Note: the PDK is modified. The flow below ran on IHP SG13G2 with a modified .lib file, in which the cells' delays, pin capacitances and power were randomly rescaled. The results are therefore not those of the original IHP SG13G2. The other PDK files (.lef, .gds, wire RC) are unchanged.

==> config.mk <==
export PLATFORM = ihp-sg13g2
export DESIGN_NAME = imem_port_arbiter
export DESIGN_NICKNAME = d
export VERILOG_FILES = /design/src/rtl/imem_port_arbiter.sv
export SDC_FILE = /design/constraint.sdc
export NUM_CORES = 1
export LEC_CHECK = 0
export BUFFER_PORTS_ARGS = -buffer_cell sg13g2_buf_2
export CAP_MARGIN = 10
export CORE_MARGIN = 22
export CORE_UTILIZATION = 45
export DETAILED_ROUTE_END_ITERATION = 7
export LIB_FILES = /design/modified/sg13g2_stdcell_typ_1p20V_25C.lib
export PLACE_DENSITY = 0.81
export RECOVER_POWER = 25
export SETUP_SLACK_MARGIN = 0.1
export SLEW_MARGIN = 0
export SYNTH_ARGS = -nofsm -noshare
export SYNTH_HDL_FRONTEND = slang
export SYNTH_SLANG_ARGS = --single-unit
==> constraint.sdc <==
create_clock -name clock -period 5.8 [get_ports clock]
set_clock_uncertainty 0.15 [all_clocks]
set_input_delay 1.74 -clock clock [delete_from_list [all_inputs] [get_ports clock]]
set_output_delay 1.74 -clock clock [all_outputs]
set_load 0.005 [all_outputs]
==> src/rtl/imem_port_arbiter.sv <==
// Round-robin arbiter giving the fetch (F) and data (D) ports shared access to a single-ported memory with 1-cycle read latency.
// Build option: define ARB_ADDR_CHECK_EN to reject out-of-window or misaligned addresses (DEADBEEF response plus err pulse).
module imem_port_arbiter #(
  parameter logic [31:0] BASE_ADDR   = 32'h80020000,
  parameter int          MEM_BYTES   = 1024,
  parameter int          STALL_CNT_W = 16
) (
  input  logic                   clock,
  input  logic                   reset,
  input  logic                   f_req,
  input  logic [31:0]            f_addr,
  output logic                   f_gnt,
  output logic [31:0]            f_rdata,
  output logic                   f_rvalid,
  input  logic                   d_req,
  input  logic                   d_we,
  input  logic [31:0]            d_addr,
  input  logic [31:0]            d_wdata,
  output logic                   d_gnt,
  output logic [31:0]            d_rdata,
  output logic                   d_rvalid,
  output logic                   mem_en,
  output logic                   mem_we,
  output logic [31:0]            mem_addr,
  output logic [31:0]            mem_wdata,
  input  logic [31:0]            mem_rdata,
  output logic [STALL_CNT_W-1:0] f_stall_cnt,
  output logic                   err
);

  // Handshake: each requester holds req and its payload stable until gnt (combinational, same cycle);
  // the matching rvalid pulses exactly one cycle after the grant, and a new grant may be issued that same cycle.

  localparam logic [32:0] WIN_LO = {1'b0, BASE_ADDR};
  localparam logic [32:0] WIN_HI = {1'b0, BASE_ADDR} + 33'(MEM_BYTES);

  logic                   last_d;      // 1 = D was granted most recently
  logic                   grant_f;
  logic                   grant_d;
  logic                   grant_any;
  logic                   addr_illegal;
  logic                   addr_bad;
  logic [31:0]            gnt_addr;
  logic                   resp_valid;
  logic                   resp_f;
  logic                   resp_we;
  logic                   resp_err;
  logic [31:0]            resp_data;
  logic [31:0]            f_rdata_q;
  logic [31:0]            d_rdata_q;
  logic [STALL_CNT_W-1:0] stall_q;

  always_comb begin
    grant_f   = !reset && f_req && (!d_req || last_d);
    grant_d   = !reset && d_req && !grant_f;
    grant_any = grant_f || grant_d;
    gnt_addr  = grant_d ? d_addr : f_addr;
  end

  assign addr_illegal = ({1'b0, gnt_addr} < WIN_LO) || ({1'b0, gnt_addr} >= WIN_HI) ||
                        (gnt_addr[1:0] != 2'b00);

`ifdef ARB_ADDR_CHECK_EN
  assign addr_bad = grant_any && addr_illegal;
`else
  logic unused_addr_illegal;
  assign unused_addr_illegal = addr_illegal;
  assign addr_bad = 1'b0;
`endif

  always_comb begin
    f_gnt     = grant_f;
    d_gnt     = grant_d;
    mem_en    = grant_any && !addr_bad;
    mem_we    = grant_any && !addr_bad && grant_d && d_we;
    mem_addr  = gnt_addr;
    mem_wdata = grant_d ? d_wdata : 32'h0;
  end

  // Response stage: the winner sees rvalid next cycle, the other port keeps its last data.
  always_comb begin
    resp_data = resp_err ? 32'hDEADBEEF : (resp_we ? 32'h0 : mem_rdata);
    f_rvalid  = !reset && resp_valid && resp_f;
    d_rvalid  = !reset && resp_valid && !resp_f;
    err       = !reset && resp_valid && resp_err;
    f_rdata   = reset ? 32'h0 : (f_rvalid ? resp_data : f_rdata_q);
    d_rdata   = reset ? 32'h0 : (d_rvalid ? resp_data : d_rdata_q);
    f_stall_cnt = stall_q;
  end

  always_ff @(posedge clock) begin
    if (reset) begin
      last_d     <= 1'b1;
      resp_valid <= 1'b0;
      resp_f     <= 1'b0;
      resp_we    <= 1'b0;
      resp_err   <= 1'b0;
      f_rdata_q  <= 32'h0;
      d_rdata_q  <= 32'h0;
      stall_q    <= '0;
    end else begin
      if (grant_any) last_d <= grant_d;
      resp_valid <= grant_any;
      resp_f     <= grant_f;
      resp_we    <= grant_d && d_we;
      resp_err   <= addr_bad;
      if (f_rvalid) f_rdata_q <= resp_data;
      if (d_rvalid) d_rdata_q <= resp_data;
      if (f_req && !grant_f && (stall_q != {STALL_CNT_W{1'b1}}))
        stall_q <= stall_q + STALL_CNT_W'(1);
    end
  end

endmodule
==> ihp-sg13g2_excerpts/config.mk <==
# From ihp-sg13g2/config.mk (excerpt)
# The design's config.mk overrides what is set with ?=.
export DONT_USE_CELLS += \
sg13g2_lgcp_1 \
sg13g2_sighold \
sg13g2_slgcp_1 \
sg13g2_dfrbp_2
export MIN_ROUTING_LAYER    ?= Metal2
export MAX_ROUTING_LAYER    ?= Metal5
==> ihp-sg13g2_excerpts/tech.lef <==
# From ihp-sg13g2/lef/sg13g2_tech.lef (excerpt)
LAYER Metal1
  TYPE ROUTING ;
  DIRECTION HORIZONTAL ;
  PITCH 0.42 ;
  WIDTH 0.16 ;
END Metal1
LAYER Metal2
  TYPE ROUTING ;
  DIRECTION VERTICAL ;
  PITCH 0.48 ;
  WIDTH 0.20 ;
END Metal2
LAYER Metal3
  TYPE ROUTING ;
  DIRECTION HORIZONTAL ;
  PITCH 0.42 ;
  WIDTH 0.20 ;
END Metal3
LAYER Metal4
  TYPE ROUTING ;
  DIRECTION VERTICAL ;
  PITCH 0.48 ;
  WIDTH 0.20 ;
END Metal4
LAYER Metal5
  TYPE ROUTING ;
  DIRECTION HORIZONTAL ;
  PITCH 0.42 ;
  WIDTH 0.20 ;
END Metal5
# From ihp-sg13g2/lef/sg13g2_stdcell.lef (excerpt)
SITE CoreSite
  CLASS CORE ;
  SIZE 0.48 BY 3.78 ;
END CoreSite
==> ihp-sg13g2_excerpts/setRC.tcl <==
# From ihp-sg13g2/setRC.tcl (excerpt)
# Resistance in kohm and capacitance in pF, per um of wire. Final timing uses extracted values instead.
set_layer_rc -layer Metal2 -resistance 2.53519E-03 -capacitance 1.69121E-04
set_layer_rc -layer Metal3 -resistance 1.54329E-03 -capacitance 1.82832E-04
set_layer_rc -layer Metal4 -resistance 6.31424E-04 -capacitance 1.66454E-04
set_layer_rc -layer Metal5 -resistance 6.84051E-04 -capacitance 8.57431E-05
set_wire_rc -signal -resistance 2.07259E-03 -capacitance 1.73072E-04
set_wire_rc -clock -resistance 2.48603E-03 -capacitance 1.44812E-04
==> ihp-sg13g2_excerpts/modified/cells.lib <==
/* modified .lib (not the original values) */
/* An excerpt, not the whole library; the values are the modified ones that the flow read. Cells:
   for some kinds of gate, the type with the most total area after synthesis (run 1). It also covers
   part of the worst setup path after synthesis (run 1). Some of that path's arcs have their delay
   table, with only the index points near the path's slews and loads. Further tables are examples,
   with their first few index points only. Other cells, attributes and tables are omitted. */
/* /design/modified/sg13g2_stdcell_typ_1p20V_25C.lib (modified) */
library (sg13g2_stdcell_typ_1p20V_25C) {
  delay_model : table_lookup;
  capacitive_load_unit (1,pf);
  leakage_power_unit : "1pW";
  time_unit : "1ns";
  voltage_unit : "1V";
  nom_voltage : 1.2;
  power_lut_template (POWER_7x7ds1) {
    variable_1 : input_transition_time;
    variable_2 : total_output_net_capacitance;
  }
  lu_table_template (TIMING_DELAY_7x7ds1) {
    variable_1 : input_net_transition;
    variable_2 : total_output_net_capacitance;
  }
  power_lut_template (passive_POWER_7x1ds1) {
    variable_1 : input_transition_time;
  }
  cell (sg13g2_a21oi_1) {
    area : 9.072;
    cell_leakage_power : 137.372;
    pin (Y) {
      direction : "output";
      function : "!((A1*A2)+B1)";
      timing () {
        related_pin : "A1";
        timing_sense : negative_unate;
        timing_type : combinational;
        cell_rise (TIMING_DELAY_7x7ds1) {
          index_1 ("0.0186, 0.0966");
          index_2 ("0.001, 0.0234");
          values ( \
            "0.0567613, 0.216231", \
            "0.0879038, 0.255506" \
          );
        }
      }
    }
    pin (A1) {
      direction : "input";
      capacitance : 0.00385782;
    }
    pin (A2) {
      direction : "input";
      capacitance : 0.00390335;
    }
    pin (B1) {
      direction : "input";
      capacitance : 0.00368421;
    }
  }
  cell (sg13g2_and2_1) {
    area : 9.072;
    cell_leakage_power : 244.946;
    pin (X) {
      direction : "output";
      function : "(A*B)";
      timing () {
        related_pin : "B";
        timing_sense : positive_unate;
        timing_type : combinational;
        cell_rise (TIMING_DELAY_7x7ds1) {
          index_1 ("0.0186, 0.0966, 0.174, 0.3294");
          index_2 ("0.001, 0.0234, 0.039");
          values ( \
            "0.0701558, 0.13831, 0.181464", \
            "0.100764, 0.1697, 0.212909", \
            "0.121631, 0.191753, 0.235019", \
            "0.151731, 0.224352, 0.267541" \
          );
        }
      }
    }
    pin (A) {
      direction : "input";
      capacitance : 0.00361044;
    }
    pin (B) {
      direction : "input";
      capacitance : 0.00360129;
    }
  }
  cell (sg13g2_and3_1) {
    area : 12.7008;
    pin (X) {
      direction : "output";
      function : "(A*B*C)";
      timing () {
        related_pin : "A";
        timing_sense : positive_unate;
        timing_type : combinational;
        cell_rise (TIMING_DELAY_7x7ds1) {
          index_1 ("0.0186, 0.0966");
          index_2 ("0.001, 0.0234, 0.039");
          values ( \
            "0.0890014, 0.163853, 0.207376", \
            "0.120483, 0.19584, 0.239648" \
          );
        }
      }
    }
    pin (A) {
      direction : "input";
      capacitance : 0.00360072;
    }
    pin (B) {
      direction : "input";
      capacitance : 0.00357046;
    }
    pin (C) {
      direction : "input";
      capacitance : 0.00358192;
    }
  }
  cell (sg13g2_buf_1) {
    area : 7.2576;
    cell_leakage_power : 153.341;
    pin (X) {
      direction : "output";
      function : "A";
      timing () {
        related_pin : "A";
        timing_sense : positive_unate;
        timing_type : combinational;
        cell_rise (TIMING_DELAY_7x7ds1) {
          index_1 ("0.0186, 0.0966, 0.174");
          index_2 ("0.001, 0.0234, 0.039, 0.0648");
          values ( \
            "0.0392637, 0.0910989, 0.125524, 0.182347", \
            "0.0655497, 0.11789, 0.152371, 0.209105", \
            "0.0819925, 0.134915, 0.169331, 0.22616" \
          );
        }
      }
    }
    pin (A) {
      direction : "input";
      capacitance : 0.00314611;
    }
  }
  cell (sg13g2_buf_2) {
    area : 9.072;
    pin (X) {
      direction : "output";
      function : "A";
      timing () {
        related_pin : "A";
        timing_sense : positive_unate;
        timing_type : combinational;
        cell_fall (TIMING_DELAY_7x7ds1) {
          index_1 ("0.0186, 0.0966, 0.174");
          index_2 ("0.001, 0.0468, 0.078");
          values ( \
            "0.0482277, 0.0968287, 0.124588", \
            "0.0768897, 0.126518, 0.154344", \
            "0.0957338, 0.146867, 0.174814" \
          );
        }
      }
    }
    pin (A) {
      direction : "input";
      capacitance : 0.00364077;
    }
  }
  cell (sg13g2_dfrbpq_1) {
    area : 48.9888;
    cell_leakage_power : 673.881;
    pin (Q) {
      direction : "output";
      function : "IQ";
      timing () {
        related_pin : "CLK";
        timing_sense : non_unate;
        timing_type : rising_edge;
        cell_rise (TIMING_DELAY_7x7ds1) {
          index_1 ("0.0186, 0.0966, 0.174");
          index_2 ("0.001, 0.0234, 0.039");
          values ( \
            "0.154749, 0.21934, 0.262223", \
            "0.191944, 0.257105, 0.300103", \
            "0.217356, 0.282398, 0.325384" \
          );
        }
      }
    }
    pin (CLK) {
      direction : "input";
      capacitance : 0.00337901;
      internal_power () {
        rise_power (passive_POWER_7x1ds1) {
          index_1 ("0.0186, 0.0966");
          values ( \
            "0.0197738, 0.0190823" \
          );
        }
      }
    }
    pin (D) {
      direction : "input";
      capacitance : 0.00173194;
    }
    pin (RESET_B) {
      direction : "input";
      capacitance : 0.00620573;
    }
    ff (IQ,IQN) {
      clear : "RESET_B'";
      clocked_on : "CLK";
      next_state : "D";
    }
  }
  cell (sg13g2_inv_1) {
    area : 5.4432;
    cell_leakage_power : 96.3949;
    pin (Y) {
      direction : "output";
      function : "!(A)";
    }
    pin (A) {
      direction : "input";
      capacitance : 0.00378503;
    }
  }
  cell (sg13g2_inv_4) {
    area : 10.8864;
    pin (Y) {
      direction : "output";
      function : "!(A)";
      timing () {
        related_pin : "A";
        timing_sense : negative_unate;
        timing_type : combinational;
        cell_rise (TIMING_DELAY_7x7ds1) {
          index_1 ("0.0186, 0.0966");
          index_2 ("0.001, 0.0936, 0.156");
          values ( \
            "0.0208875, 0.105512, 0.15977", \
            "0.0388325, 0.15853, 0.214888" \
          );
        }
      }
    }
    pin (A) {
      direction : "input";
      capacitance : 0.0148119;
    }
  }
  cell (sg13g2_mux2_1) {
    area : 18.144;
    cell_leakage_power : 448.337;
    pin (X) {
      direction : "output";
      function : "(!S*A0)+(S*A1)";
      timing () {
        related_pin : "A0";
        timing_sense : positive_unate;
        timing_type : combinational;
        cell_rise (TIMING_DELAY_7x7ds1) {
          index_1 ("0.0186, 0.0966, 0.174");
          index_2 ("0.001, 0.0234, 0.039");
          values ( \
            "0.0917597, 0.173782, 0.225339", \
            "0.133007, 0.215416, 0.267085", \
            "0.161076, 0.244522, 0.296357" \
          );
        }
      }
      internal_power () {
        related_pin : "S";
        rise_power (POWER_7x7ds1) {
          index_1 ("0.0186, 0.0966, 0.174");
          index_2 ("0.001, 0.0234");
          values ( \
            "0.0105291, 0.0109705", \
            "0.0104231, 0.0108422", \
            "0.0103869, 0.0107239" \
          );
        }
      }
    }
    pin (A0) {
      direction : "input";
      capacitance : 0.00275274;
    }
    pin (A1) {
      direction : "input";
      capacitance : 0.00285576;
    }
    pin (S) {
      direction : "input";
      capacitance : 0.00499981;
    }
  }
  cell (sg13g2_nand3_1) {
    area : 9.072;
    cell_leakage_power : 170.01;
    pin (Y) {
      direction : "output";
      function : "!(A*B*C)";
      timing () {
        related_pin : "A";
        timing_sense : negative_unate;
        timing_type : combinational;
        cell_rise (TIMING_DELAY_7x7ds1) {
          index_1 ("0.0186, 0.0966, 0.174");
          index_2 ("0.001, 0.0234, 0.039");
          values ( \
            "0.0251062, 0.0875995, 0.129973", \
            "0.0483083, 0.129721, 0.173457", \
            "0.0598216, 0.163193, 0.211969" \
          );
        }
      }
    }
    pin (A) {
      direction : "input";
      capacitance : 0.00336933;
    }
    pin (B) {
      direction : "input";
      capacitance : 0.0035211;
    }
    pin (C) {
      direction : "input";
      capacitance : 0.00348563;
    }
  }
  cell (sg13g2_nor2_1) {
    area : 7.2576;
    cell_leakage_power : 141.799;
    pin (Y) {
      direction : "output";
      function : "!(A+B)";
      timing () {
        related_pin : "A";
        timing_sense : negative_unate;
        timing_type : combinational;
        cell_rise (TIMING_DELAY_7x7ds1) {
          index_1 ("0.0186, 0.0966, 0.174");
          index_2 ("0.001, 0.0234");
          values ( \
            "0.050757, 0.20923", \
            "0.0793888, 0.246888", \
            "0.0949463, 0.279747" \
          );
        }
      }
    }
    pin (A) {
      direction : "input";
      capacitance : 0.0040441;
    }
    pin (B) {
      direction : "input";
      capacitance : 0.00388235;
    }
  }
  cell (sg13g2_o21ai_1) {
    area : 9.072;
    cell_leakage_power : 257.079;
    pin (Y) {
      direction : "output";
      function : "!((A1+A2)*B1)";
      timing () {
        related_pin : "A1";
        timing_sense : negative_unate;
        timing_type : combinational;
        cell_rise (TIMING_DELAY_7x7ds1) {
          index_1 ("0.0186, 0.0966, 0.174");
          index_2 ("0.001, 0.0234");
          values ( \
            "0.0668415, 0.223627", \
            "0.0953483, 0.256032", \
            "0.113884, 0.283765" \
          );
        }
      }
      internal_power () {
        related_pin : "B1";
        rise_power (POWER_7x7ds1) {
          index_1 ("0.0186, 0.0966");
          index_2 ("0.001, 0.0234, 0.039");
          values ( \
            "0.00352133, 0.00458916, 0.00457331", \
            "0.00320243, 0.0040984, 0.00417943" \
          );
        }
      }
    }
    pin (A1) {
      direction : "input";
      capacitance : 0.00441673;
    }
    pin (A2) {
      direction : "input";
      capacitance : 0.00437619;
    }
    pin (B1) {
      direction : "input";
      capacitance : 0.00420462;
    }
  }
  cell (sg13g2_or2_1) {
    area : 9.072;
    cell_leakage_power : 143.619;
    pin (X) {
      direction : "output";
      function : "(A+B)";
      timing () {
        related_pin : "A";
        timing_sense : positive_unate;
        timing_type : combinational;
        cell_rise (TIMING_DELAY_7x7ds1) {
          index_1 ("0.0186, 0.0966, 0.174");
          index_2 ("0.001, 0.0234, 0.039");
          values ( \
            "0.06764, 0.146809, 0.198929", \
            "0.112236, 0.192034, 0.244217", \
            "0.140996, 0.221837, 0.273971" \
          );
        }
      }
    }
    pin (A) {
      direction : "input";
      capacitance : 0.00278969;
    }
    pin (B) {
      direction : "input";
      capacitance : 0.00259575;
    }
  }
  cell (sg13g2_tiehi) {
    area : 7.2576;
    cell_leakage_power : 80.1312;
    pin (L_HI) {
      direction : "output";
      function : "1";
    }
  }
  cell (sg13g2_xnor2_1) {
    area : 14.5152;
    cell_leakage_power : 243.459;
    pin (Y) {
      direction : "output";
      function : "!(A^B)";
      timing () {
        related_pin : "A";
        timing_sense : non_unate;
        timing_type : combinational;
        cell_rise (TIMING_DELAY_7x7ds1) {
          index_1 ("0.0186, 0.0966");
          index_2 ("0.001, 0.0234");
          values ( \
            "0.0478686, 0.164045", \
            "0.0721053, 0.192353" \
          );
        }
      }
    }
    pin (A) {
      direction : "input";
      capacitance : 0.0081516;
    }
    pin (B) {
      direction : "input";
      capacitance : 0.00737805;
    }
  }
}
(results with the modified .lib)
* Word-level counts from Yosys, hierarchy flattened *
Index checks and enable logic that the tools add are counted.

cells by class
  add/subtract/negate cells = 1
  equality and inequality tests = 1
  mux-type cells = 7
  reduce and logical (&&, ||, !) cells = 18

operators with widths
  cell                                                              number
  32-bit 2-to-1 mux                                                 7
  16-bit by 1-bit adder with 16-bit output (second input constant)  1
  16-bit != test (second input constant)                            1
  1-bit logical AND                                                 12
  1-bit zero test                                                   4
  1-bit logical OR                                                  2

word-level totals
  register bits = 84
  input port bits = 133
  output and inout port bits = 151
  word-level logic and storage cells = 34

* Logic depth before layout (Yosys ltp) *
Gate-level depths: netlist (run 1).

  depth after elaboration = 8
  gate-level depth with buffers = 8
  mapped depth without buffers = 5

* Least setup slack after synthesis (run 1) *
OpenSTA, ideal clock, no wires.

  path type = input to output
  start point = input port reset
  end point = output port mem_wdata[22]
  data arrival time = 2.503 ns
  required time = 3.910 ns
  path slack = 1.407 ns
  stages on the path = 7
  buffers on the path = 4
  cells stage by stage = buf_2 > inv_4 > and3_1 > buf_1 > buf_1 > buf_1 > and2_1

between the ends
  longest elaborated chain between the ends = 6
  elaborated cells between the ends (all ways) = 7
  those cells by class = mux (1); reduce/logical (6)

ends and longest elaborated chain
  what                            RTL line  RTL
  start: declaration              9         input logic reset,
  1-bit zero test (*)             n/a
  1-bit logical AND (2 in a row)  54        grant_f = !reset && f_req && (!d_req || last_d);
  1-bit zero test                 55        grant_d = !reset && d_req && !grant_f;
  1-bit logical AND (*)           55
  via d_gnt                       19        output logic d_gnt,
  32-bit 2-to-1 mux (*)           77        mem_wdata = grant_d ? d_wdata : 32'h0;
  end: declaration                25        output logic [31:0] mem_wdata,

The timed path passes the listed nets; every way through them passes the cells marked *.

* Worst setup path after layout (run 1) *
  start point = input port reset
  end point = output port f_rdata[16]

between the ends
  longest elaborated chain between the ends = 5

ends and longest elaborated chain
  what                   RTL line  RTL
  1-bit zero test        n/a
  1-bit logical AND      n/a
  1-bit logical AND      83        f_rvalid = !reset && resp_valid && resp_f;
  32-bit 2-to-1 mux      86        f_rdata = reset ? 32'h0 : (f_rvalid ? resp_data : f_rdata_q);
  32-bit 2-to-1 mux (*)  86
  end: declaration       13        output logic [31:0] f_rdata,

Mark *: on every way between the ends. The rest lies on a longest branch, timed or not.

* The excerpt's cells in the synthesized netlist (run 1) *
instances and area
  cell type         number  area of all instances (um2)
  dfrbpq_1          84      4115.1
  mux2_1            32      580.6
  o21ai_1           55      499.0
  nand3_1           53      480.8
  and2_1            41      372.0
  buf_1             35      254.0
  a21oi_1           25      226.8
  or2_1             18      163.3
  nor2_1            13      94.3
  xnor2_1           4       58.1
  buf_2             3       27.2
  inv_1             5       27.2
  and3_1            2       25.4
  inv_4             1       10.9
  tiehi             1       7.3
  other types (13)  84      778.4
  total             456     7720.3

* Slew, load and delay along the worst setup path after synthesis (run 1) *
OpenSTA, ideal clock, no wires.

start of the path
  path type = input to output
  input arrival = 1.7400 ns

arcs
  cell type  arc     edge in and out  input transition (ns)  fanout  load capacitance (pF)  cell delay (ns)  arrival at the output (ns)
  buf_2      A -> X  fall -> fall     0.0000                 8       0.0401                 0.0827           1.8227
  inv_4      A -> Y  fall -> rise     0.0569                 9       0.0320                 0.0638           1.8864
  and3_1     A -> X  rise -> rise     0.0574                 1       0.0032                 0.1120           1.9984
  buf_1      A -> X  rise -> rise     0.0333                 4       0.0128                 0.0714           2.0699
  buf_1      A -> X  rise -> rise     0.0488                 10      0.0449                 0.1488           2.2188
  buf_1      A -> X  rise -> rise     0.1504                 10      0.0381                 0.1622           2.3809
  and2_1     B -> X  rise -> rise     0.1291                 1       0.0050                 0.1219           2.5028

end of the path
  data arrival time = 2.5028 ns
  required time = 3.9100 ns
  path slack = 1.4072 ns

(results with the modified .lib)
==> impl_results.md, run 1 <==
* Clock-pin transition on the worst setup and hold timing paths at 0.03 ns
* Pwr dens at 181 nW/um2
* Power consumption at 2070 uW
* TritonCTS Sinks at 84
* Leak Pwr at 0.570 uW
* Slew Viols, Final at 0
* Final Setup Violations at 0
* FMAX at 202 MHz
* Die width at 175 um
* WL final at 25400 um
* Total global routing overflow at 0
* Crit path DAT at 3.07 ns
* Simple-Gate Fraction of Synth Area at 0.241
* Required time of the critical path at 3.91 ns
* Starting Density at 0.460
* CTS tree: done
* Synthesized flop and latch total at 84
* Worst Path Max Fanout at 8
* Clock buffer depth at 2
* GRT Util Overall at 0.110
* Period utilisation layout at 0.855
* Post-synth cell types at 28
* Max-fanout violation count at 1
* XOR/XNOR Fraction of Synth Area at 0.00752
* Largest net degree at the start of global routing at 17
* Core area at 16800 um2
* Initial drt markers at 239
* Metal4 routed WL at 822 um
* Die Height at 175 um
* Final GP Congestion at 0.748
* Hpwl dp at 22100 um
* Non-Filler Instances at 861
* Internal at 1800 uW
* Post-layout instance area at 11400 um2
* Hold crit path type: reg2reg
* Initial antenna violation count at 0
* DP Area at 10900 um2
* Worst slew margin at 0.839
* Resized cells post-CTS at 0
* Port bufs at 282
* Sequential share of power at 0.702
* CTS Buf Count at 17
* FP Rows at 34
* Uppermost layer routed: Metal5
* Clock group share of total power at 0.218
* Setup_tns at 0 ns
* Per-cell routed wire length at 29.4 um
* Syn_area_per_cell at 16.9 um2
* Register area share after synthesis at 0.533
* Ant. Diodes at 0
* Die Footprint at 30600 um2
* Comb pwr share at 0.079
* VDD IR max at 6.44 mV
* Compound-Gate Fraction of Synth Area at 0.0978
* R2R cell count at 5
* Pre-CTS setup slack at 0.933 ns
* RSZ-0062 raised after global routing: false
* Metal2 wire length at 13200 um
* Vias in the first global route at 4644
* Post-Synthesis Cells at 456
* Post-CTS Repair Setup Buffers at 0
* Vias per std cell at 5.31
* Worst setup SP type: primary input
* Layout net count at 984
* Global-route wire length before repair at 36600 um
* Critical register-to-register path endpoint: f_stall_cnt[12]
* Vias post-DR at 4574
* Mapped cell area at 7720 um2
* Status: complete, but fails checks
* DR WL Metal3 at 11300 um
* # IOs at 284
* Reg2reg setup slack at 4.07 ns
* Switching power at 266 uW
* Yosys warns at 1
* Worst-skew pair later-pin latency at 0.29 ns
* Placed Cells at 832
* DR DRC count at 0
* Crit. End Element: primary output
* Share of cells above drive strength 1 at 0.347
* Mux cell area share after synthesis at 0.0752
* Min Clock Period, post-route at 4.96 ns
* Failing checks: max-fanout violations
* Crit path to: f_rdata[16]
* Root Driver: buf_4
* Worst Setup Path Type: in2out
* Final hold viol count at 0
* Maxcap violations at 0
* Final WS setup at 0.843 ns
* Main combinational cell family by area after synthesis: simple AND/OR/NAND/NOR gates
* Slew @ Worst Pin at 0.404 ns
* FF-to-FF Start: f_stall_cnt[0]
* CTS Hold Bufs at 0
* CP startpoint: reset
* Area delta synth->final at 47.8%
* Tapcells at 0
* CTS HTree Levels at 4
* Drt pass-1 iters at 4
* Routed Antenna Nets at 0
* Sw frac at 0.129
[per-layer routing]
layer   GRT usage  vias up
Metal5          0        -
Metal4    0.00267        2
Metal3      0.170      138
Metal2      0.281     2111
Metal1          -     2323
[kinds of logic (layout without fill, tap and decap cells)]
family | after synthesis | in the layout
and+or+nand+nor | 207 | 207
DFF | 84 | 84
AOI/OAI and AO/OA | 82 | 82
buffers and inverters | 45 | 367
muxes | 32 | 32
xor gates and xnor gates | 4 | 4
other | 2 | 85
[power by group through the flow]
stage | clock, uW | sequential, uW | combinational, uW
6_report | 451 | 1450 | 164
5_1_grt | 482 | 1450 | 176
4_1_cts | 459 | 1450 | 163
3_5_place_dp | 0 | 1460 | 162
3_3_place_gp | 0 | 1460 | 158
2_1_floorplan | 0 | 1460 | 76.5
[worst max-delay path, stage by stage]
cell and delay, ns:
buf_1 0.11, inv_1 0.10, buf_1 0.16, buf_1 0.12, buf_1 0.12, buf_1 0.12, buf_1 0.13, buf_1 0.13
nand3_1 0.12, o21ai_1 0.10, buf_2 0.10
[area by class of cell]
class / instances / area (um2)
fill: 862 / 5370
sequential: 84 / 4120
multi-input combinational: 325 / 3250
timing repair buffer: 332 / 2890
tie: 85 / 617
clock buffer: 29 / 501
inverter: 6 / 32.7
[cells in the mapped netlist]
master,number,area share
tielo,1,0.00094
inv_4,1,0.0014
buf_4,1,0.0019
nor3_1,8,0.0094
and3_1,2,0.0033
xnor2_1,4,0.0075
and2_1,41,0.048
nor2b_2,3,0.0049
a21oi_1,25,0.029
o21ai_1,55,0.065
nor3_2,2,0.0042
nand3_1,53,0.062
a21oi_2,1,0.0019
buf_1,35,0.033
nand4_1,2,0.0028
dfrbpq_1,84,0.53
buf_2,3,0.0035
nand2b_1,34,0.040
nor2_1,13,0.012
nand2_1,21,0.020
tiehi,1,0.00094
nor4_1,4,0.0056
a221oi_1,1,0.0019
mux2_1,32,0.075
nand3b_1,1,0.0016
nor2b_1,5,0.0059
inv_1,5,0.0035
or2_1,18,0.021
[stage by stage]
stage / hold slack, ns / utilization
after floorplan: 0.147 / -
after global placement: 0.153 / 0.653
after detailed placement: 0.155 / 0.653
after CTS: 0.164 / 0.682
after global routing: 0.178 / 0.680
final: 0.165 / 0.680
[sequential cells by signal (all words and copies together) (netlist names)]
register / flops
resp_we: 1
f_rdata_q: 32
last_d: 1
d_rdata_q: 32
resp_f: 1
f_stall_cnt: 16
resp_valid: 1
[worst min path at each step]
stage                     slack, ns       endpoint  cells after the start           from
final                          0.17  d_rdata_q[15]                      2  d_rdata_q[15]
after global routing           0.18  f_rdata_q[15]                      2  f_rdata_q[15]
after CTS                      0.16  f_rdata_q[15]                      2  f_rdata_q[15]
after detailed placement       0.16  f_rdata_q[15]                      2  f_rdata_q[15]
after global placement         0.15  f_rdata_q[25]                      2  f_rdata_q[25]
after floorplan                0.15  f_rdata_q[31]                      2  f_rdata_q[31]
[cells in the final DEF (no fill, tap or decap), types with 16 or more instances in the layout]
cell      count
a21oi_1      25
and2_1       41
buf_1        67
buf_2       277
buf_8        16
dfrbpq_1     84
mux2_1       32
nand2_1      21
nand2b_1     34
nand3_1      53
o21ai_1      55
or2_1        18
tiehi        84
Power figures use the tool's default switching activity.
==> run 2: changes to the inputs <==
==> constraint.sdc (replaced) <==
create_clock -name clock -period 6.1 [get_ports clock]
set_clock_uncertainty 0.15 [all_clocks]
set_input_delay 1.83 -clock clock [delete_from_list [all_inputs] [get_ports clock]]
set_output_delay 1.83 -clock clock [all_outputs]
set_load 0.005 [all_outputs]
(results with the modified .lib)
==> impl_results.md, run 2 (same netlist as run 1, synthesis figures left out) <==
* Final Setup Violations at 0
* Routed Antenna Nets at 0
* Worst Path Max Fanout at 8
* Crit-path leading delay family: buffers and inverters
* Failing checks: max-fanout violations
* VDD IR max at 5.42 mV
* Per-cell routed wire length at 29.4 um
* CTS tree: done
* Final hold viol count at 0
* Die width at 175 um
* Period utilisation layout at 0.867
* DR DRC count at 0
* WL final at 25200 um
* FF-to-FF Start: f_stall_cnt[0]
* Slew @ Worst Pin at 0.393 ns
* FP Rows at 34
* Min Clock Period, post-route at 5.29 ns
* Starting Density at 0.460
* Worst slew margin at 0.843
* Metal2 wire length at 12900 um
* Vias in the first global route at 4540
* Most frequent cells in the layout: buf_2, dfrbpq_1, tiehi, buf_1, o21ai_1
* Setup_tns at 0 ns
* Total global routing overflow at 0
* Vias per std cell at 5.20
* Share of cells above drive strength 1 at 0.348
* CP max stage delay at 0.24 ns
* HP Start: f_rdata_q[27]
* Resized cells post-CTS at 0
* # IOs at 284
* Most common cell after layout, fill and taps aside: buf_2
* Slew Viols, Final at 0
* Required time of the critical path at 4.12 ns
* Worst Setup Path Type: in2out
* Metal4 routed WL at 713 um
* CP startpoint: reset
* DR WL Metal3 at 11500 um
* Crit. End Element: primary output
* CTS HTree Levels at 4
* Leak Pwr at 0.578 uW
* TritonCTS Sinks at 84
* Area delta synth->final at 47.5%
* Core area at 16800 um2
* Ant. Diodes at 0
* Most Frequent Cell on Critical Path: buf_1
* Maxcap violations at 0
* Status: complete, but fails checks
* Layout net count at 981
* Hpwl dp at 22100 um
* Clock buffer depth at 2
* Largest net degree at the start of global routing at 17
* Tapcells at 0
* CTS Buf Count at 17
* Worst setup SP type: primary input
* Max-fanout violation count at 1
* Die Footprint at 30600 um2
* Crit path DAT at 3.31 ns
* CP max stage cell: mux2_1
* Initial drt markers at 238
* GRT Util Overall at 0.109
* Fill cell instance count of the final layout at 858
* Initial antenna violation count at 0
* Critical path cell sequence: buf_1, buf_1, inv_1, and3_1, buf_1, buf_1, buf_1, mux2_1, buf_2
* WHS at 0.158 ns
* RSZ-0062 raised after global routing: false
* Clock-pin transition on the worst setup and hold timing paths at 0.03 ns
* Post-CTS Repair Setup Buffers at 0
* FMAX at 189 MHz
* Final GP Congestion at 0.748
* Fin util at 0.679
* Drt pass-1 iters at 4
* Port bufs at 282
* Root Driver: buf_4
* Global-route wire length before repair at 36200 um
* Hold crit path type: reg2reg
* Number of buffers and inverters on the critical path at 7
* Pwr dens at 172 nW/um2
* Vias post-DR at 4464
* CTS Hold Bufs at 0
* Worst-skew pair later-pin latency at 0.29 ns
* Die Height at 175 um
## run 2: cell types whose count changed in the layout (fill, tap and decap cells not counted), sizes merged
cell  before  now
buf      361  358
## run 2: worst register-to-register path, stage delays in order (launching register included)
cell,delay (ns)
dfrbpq_1,0.26
and2_1,0.12
nand4_1,0.35
nor3_1,0.35
nand3_1,0.14
a221oi_1,0.19
## run 2: layer usage
| metal | share of wire | GRT usage |
|---|---|---|
| Metal5 | 0.00028 | 0 |
| Metal3 | 0.46 | 0.173 |
| Metal2 | 0.51 | 0.269 |
| Metal4 | 0.028 | 0.00533 |
## run 2: power by group
part	total, uW	internal (uW)	switching, uW
clock	425	254	170
sequential	1380	1380	4.68
combinational	154	81.5	72.9
total	1960	1710	248
## run 2: final timing paths
kind,to,slack (ns),cells after the start
max,mem_addr[30],0.81,9
min,f_rdata_q[27],0.16,2
max reg2reg,f_stall_cnt[12],4.39,5
min reg2reg,f_rdata_q[27],0.16,2
## run 2: area by class of cell
| class | count | area (um2) | share of cell area |
|---|---|---|---|
| inverter | 6 | 32.7 | 0.00287 |
| clock buffer | 29 | 501 | 0.0440 |
| sequential | 84 | 4120 | 0.361 |
| timing repair buffer | 329 | 2870 | 0.252 |
| multi-input combinational | 325 | 3250 | 0.286 |
| tie | 85 | 617 | 0.0542 |
## run 2: stage by stage
step	setup WS (ns)	instances	total power [uW]	instance area [um2]
6_report	0.814	858	1960	11400
5_1_grt	0.678	858	2000	11400
4_1_cts	0.960	858	1970	11400
3_5_place_dp	0.986	829	1550	10900
3_3_place_gp	1.05	829	1540	10900
2_1_floorplan	1.53	539	1460	8320
==> run 3: changes to the inputs <==
==> constraint.sdc (replaced) <==
create_clock -name clock -period 5.7 [get_ports clock]
set_clock_uncertainty 0.15 [all_clocks]
set_input_delay 1.71 -clock clock [delete_from_list [all_inputs] [get_ports clock]]
set_output_delay 1.71 -clock clock [all_outputs]
set_load 0.005 [all_outputs]
(results with the modified .lib)
==> impl_results.md, run 3 (same netlist as run 1, synthesis figures left out) <==
* Crit. End Element: primary output
* Slew @ Worst Pin at 0.397 ns
* Post-CTS Repair Setup Buffers at 0
* FMAX at 210 MHz
* Leak Pwr at 0.581 uW
* Final Setup Violations at 0
* Hold EP: d_rdata_q[20]
* Drt pass-1 iters at 4
* Metal4 routed WL at 710 um
* Initial antenna violation count at 0
* Failing checks: max-fanout violations
* DR DRC count at 0
* Resized cells post-CTS at 0
* Vias per std cell at 5.15
* FP Rows at 34
* Vias in the first global route at 4623
* Critical register-to-register path endpoint: f_stall_cnt[12]
* Area delta synth->final at 47.5%
* Post-layout instance area at 11400 um2
* DR WL Metal3 at 11200 um
* Pre-CTS setup slack at 0.976 ns
* R2R cell count at 5
* Clock-pin transition on the worst setup and hold timing paths at 0.03 ns
* Status: complete, but fails checks
* Internal at 1830 uW
* Starting Density at 0.460
* Crit path DAT at 2.90 ns
* Max-fanout violation count at 1
* CTS Hold Bufs at 0
* Sequential share of power at 0.704
* Reg2reg setup slack at 3.99 ns
* Die Footprint at 30600 um2
* Worst-skew pair later-pin latency at 0.29 ns
* Pwr dens at 184 nW/um2
* Hpwl dp at 21900 um
* Fill cell instance count of the final layout at 842
* Most frequent cells in the layout: buf_2, dfrbpq_1, tiehi, buf_1, o21ai_1
* FF-to-FF Start: f_stall_cnt[0]
* Initial drt markers at 194
* Metal2 wire length at 13200 um
* Per-cell routed wire length at 29.3 um
* Switching power at 265 uW
* Period utilisation layout at 0.834
* Final WS setup at 0.944 ns
* Die width at 175 um
* Share of cells above drive strength 1 at 0.348
* Sw frac at 0.126
* Slew Viols, Final at 0
* Port bufs at 282
* GRT Util Overall at 0.109
* Tapcells at 0
* Worst Path Max Fanout at 8
* CTS Buf Count at 17
* Setup_tns at 0 ns
* Worst slew margin at 0.842
* Clock group share of total power at 0.217
* Layout net count at 981
* HP Start: d_rdata_q[20]
* Worst Setup Path Type: in2out
* CTS tree: done
* RSZ-0062 raised after global routing: false
* Clock buffer depth at 2
* Required time of the critical path at 3.84 ns
* Core area at 16800 um2
* Min Clock Period, post-route at 4.76 ns
* Final GP Congestion at 0.749
* Comb pwr share at 0.079
* WHS Path Cells at 2
* DP Area at 10900 um2
* Fin util at 0.679
* Final hold viol count at 0
* CTS HTree Levels at 4
* Global-route wire length before repair at 36200 um
* WL final at 25100 um
* TritonCTS Sinks at 84
* # IOs at 284
* Worst setup SP type: primary input
* Root Driver: buf_4
* Largest net degree at the start of global routing at 17
* VDD IR max at 5.92 mV
* Hold crit path type: reg2reg
* Power consumption at 2100 uW
* Routed Antenna Nets at 0
* Vias post-DR at 4419
* Maxcap violations at 0
* Total global routing overflow at 0
* Die Height at 175 um
* Most common cell after layout, fill and taps aside: buf_2
* Ant. Diodes at 0
run 3: cell counts in the layout (fill, tap and decap cells not counted):
Identical to the previous run, type by type.
run 3: final cells by class:
type,instances,area [um2],share of cell area
Tie cell,85,617,0.0542
Sequential cell,84,4120,0.361
Inverter,6,32.7,0.00287
Timing Repair Buffer,329,2870,0.252
Clock buffer,29,501,0.0440
Multi-Input combinational cell,325,3250,0.286
run 3: metal layers:
| layer | GRT usage | part of all wire | up-vias |
|---|---|---|---|
| Metal4 | 0.00726 | 0.028 | 7 |
| Metal2 | 0.276 | 0.53 | 1994 |
| Metal5 | 0 | 0.00064 | - |
| Metal1 | - | - | 2317 |
| Metal3 | 0.167 | 0.45 | 101 |
run 3: critical path, cell delays in order:
cell	delay, ns
buf_1	0.11
inv_1	0.09
and3_1	0.20
buf_1	0.16
buf_1	0.15
buf_1	0.17
mux2_1	0.24
buf_2	0.07
run 3: stage by stage:
step	hold WS [ns]	std cells
4_1_cts	0.166	858
3_3_place_gp	0.151	829
2_1_floorplan	0.147	539
6_report	0.165	858
5_1_grt	0.183	858
3_5_place_dp	0.158	829
run 3: worst max path at each step:
stage,slack (ns),start,to
after global routing,0.81,reset,d_rdata[5]
after CTS,0.98,reset,d_rdata[5]
after global placement,1.03,reset,d_rdata[5]
after floorplan,1.37,reset,mem_wdata[22]
after detailed placement,0.98,reset,d_rdata[5]
final,0.94,reset,mem_addr[3]
run 3: power groups by stage:
stage          clock [uW]  combinational [uW]  sequential, uW
2_1_floorplan           0                77.9            1490
3_3_place_gp            0                 160            1490
3_5_place_dp            0                 164            1490
4_1_cts               464                 165            1480
5_1_grt               486                 178            1480
6_report              455                 165            1480
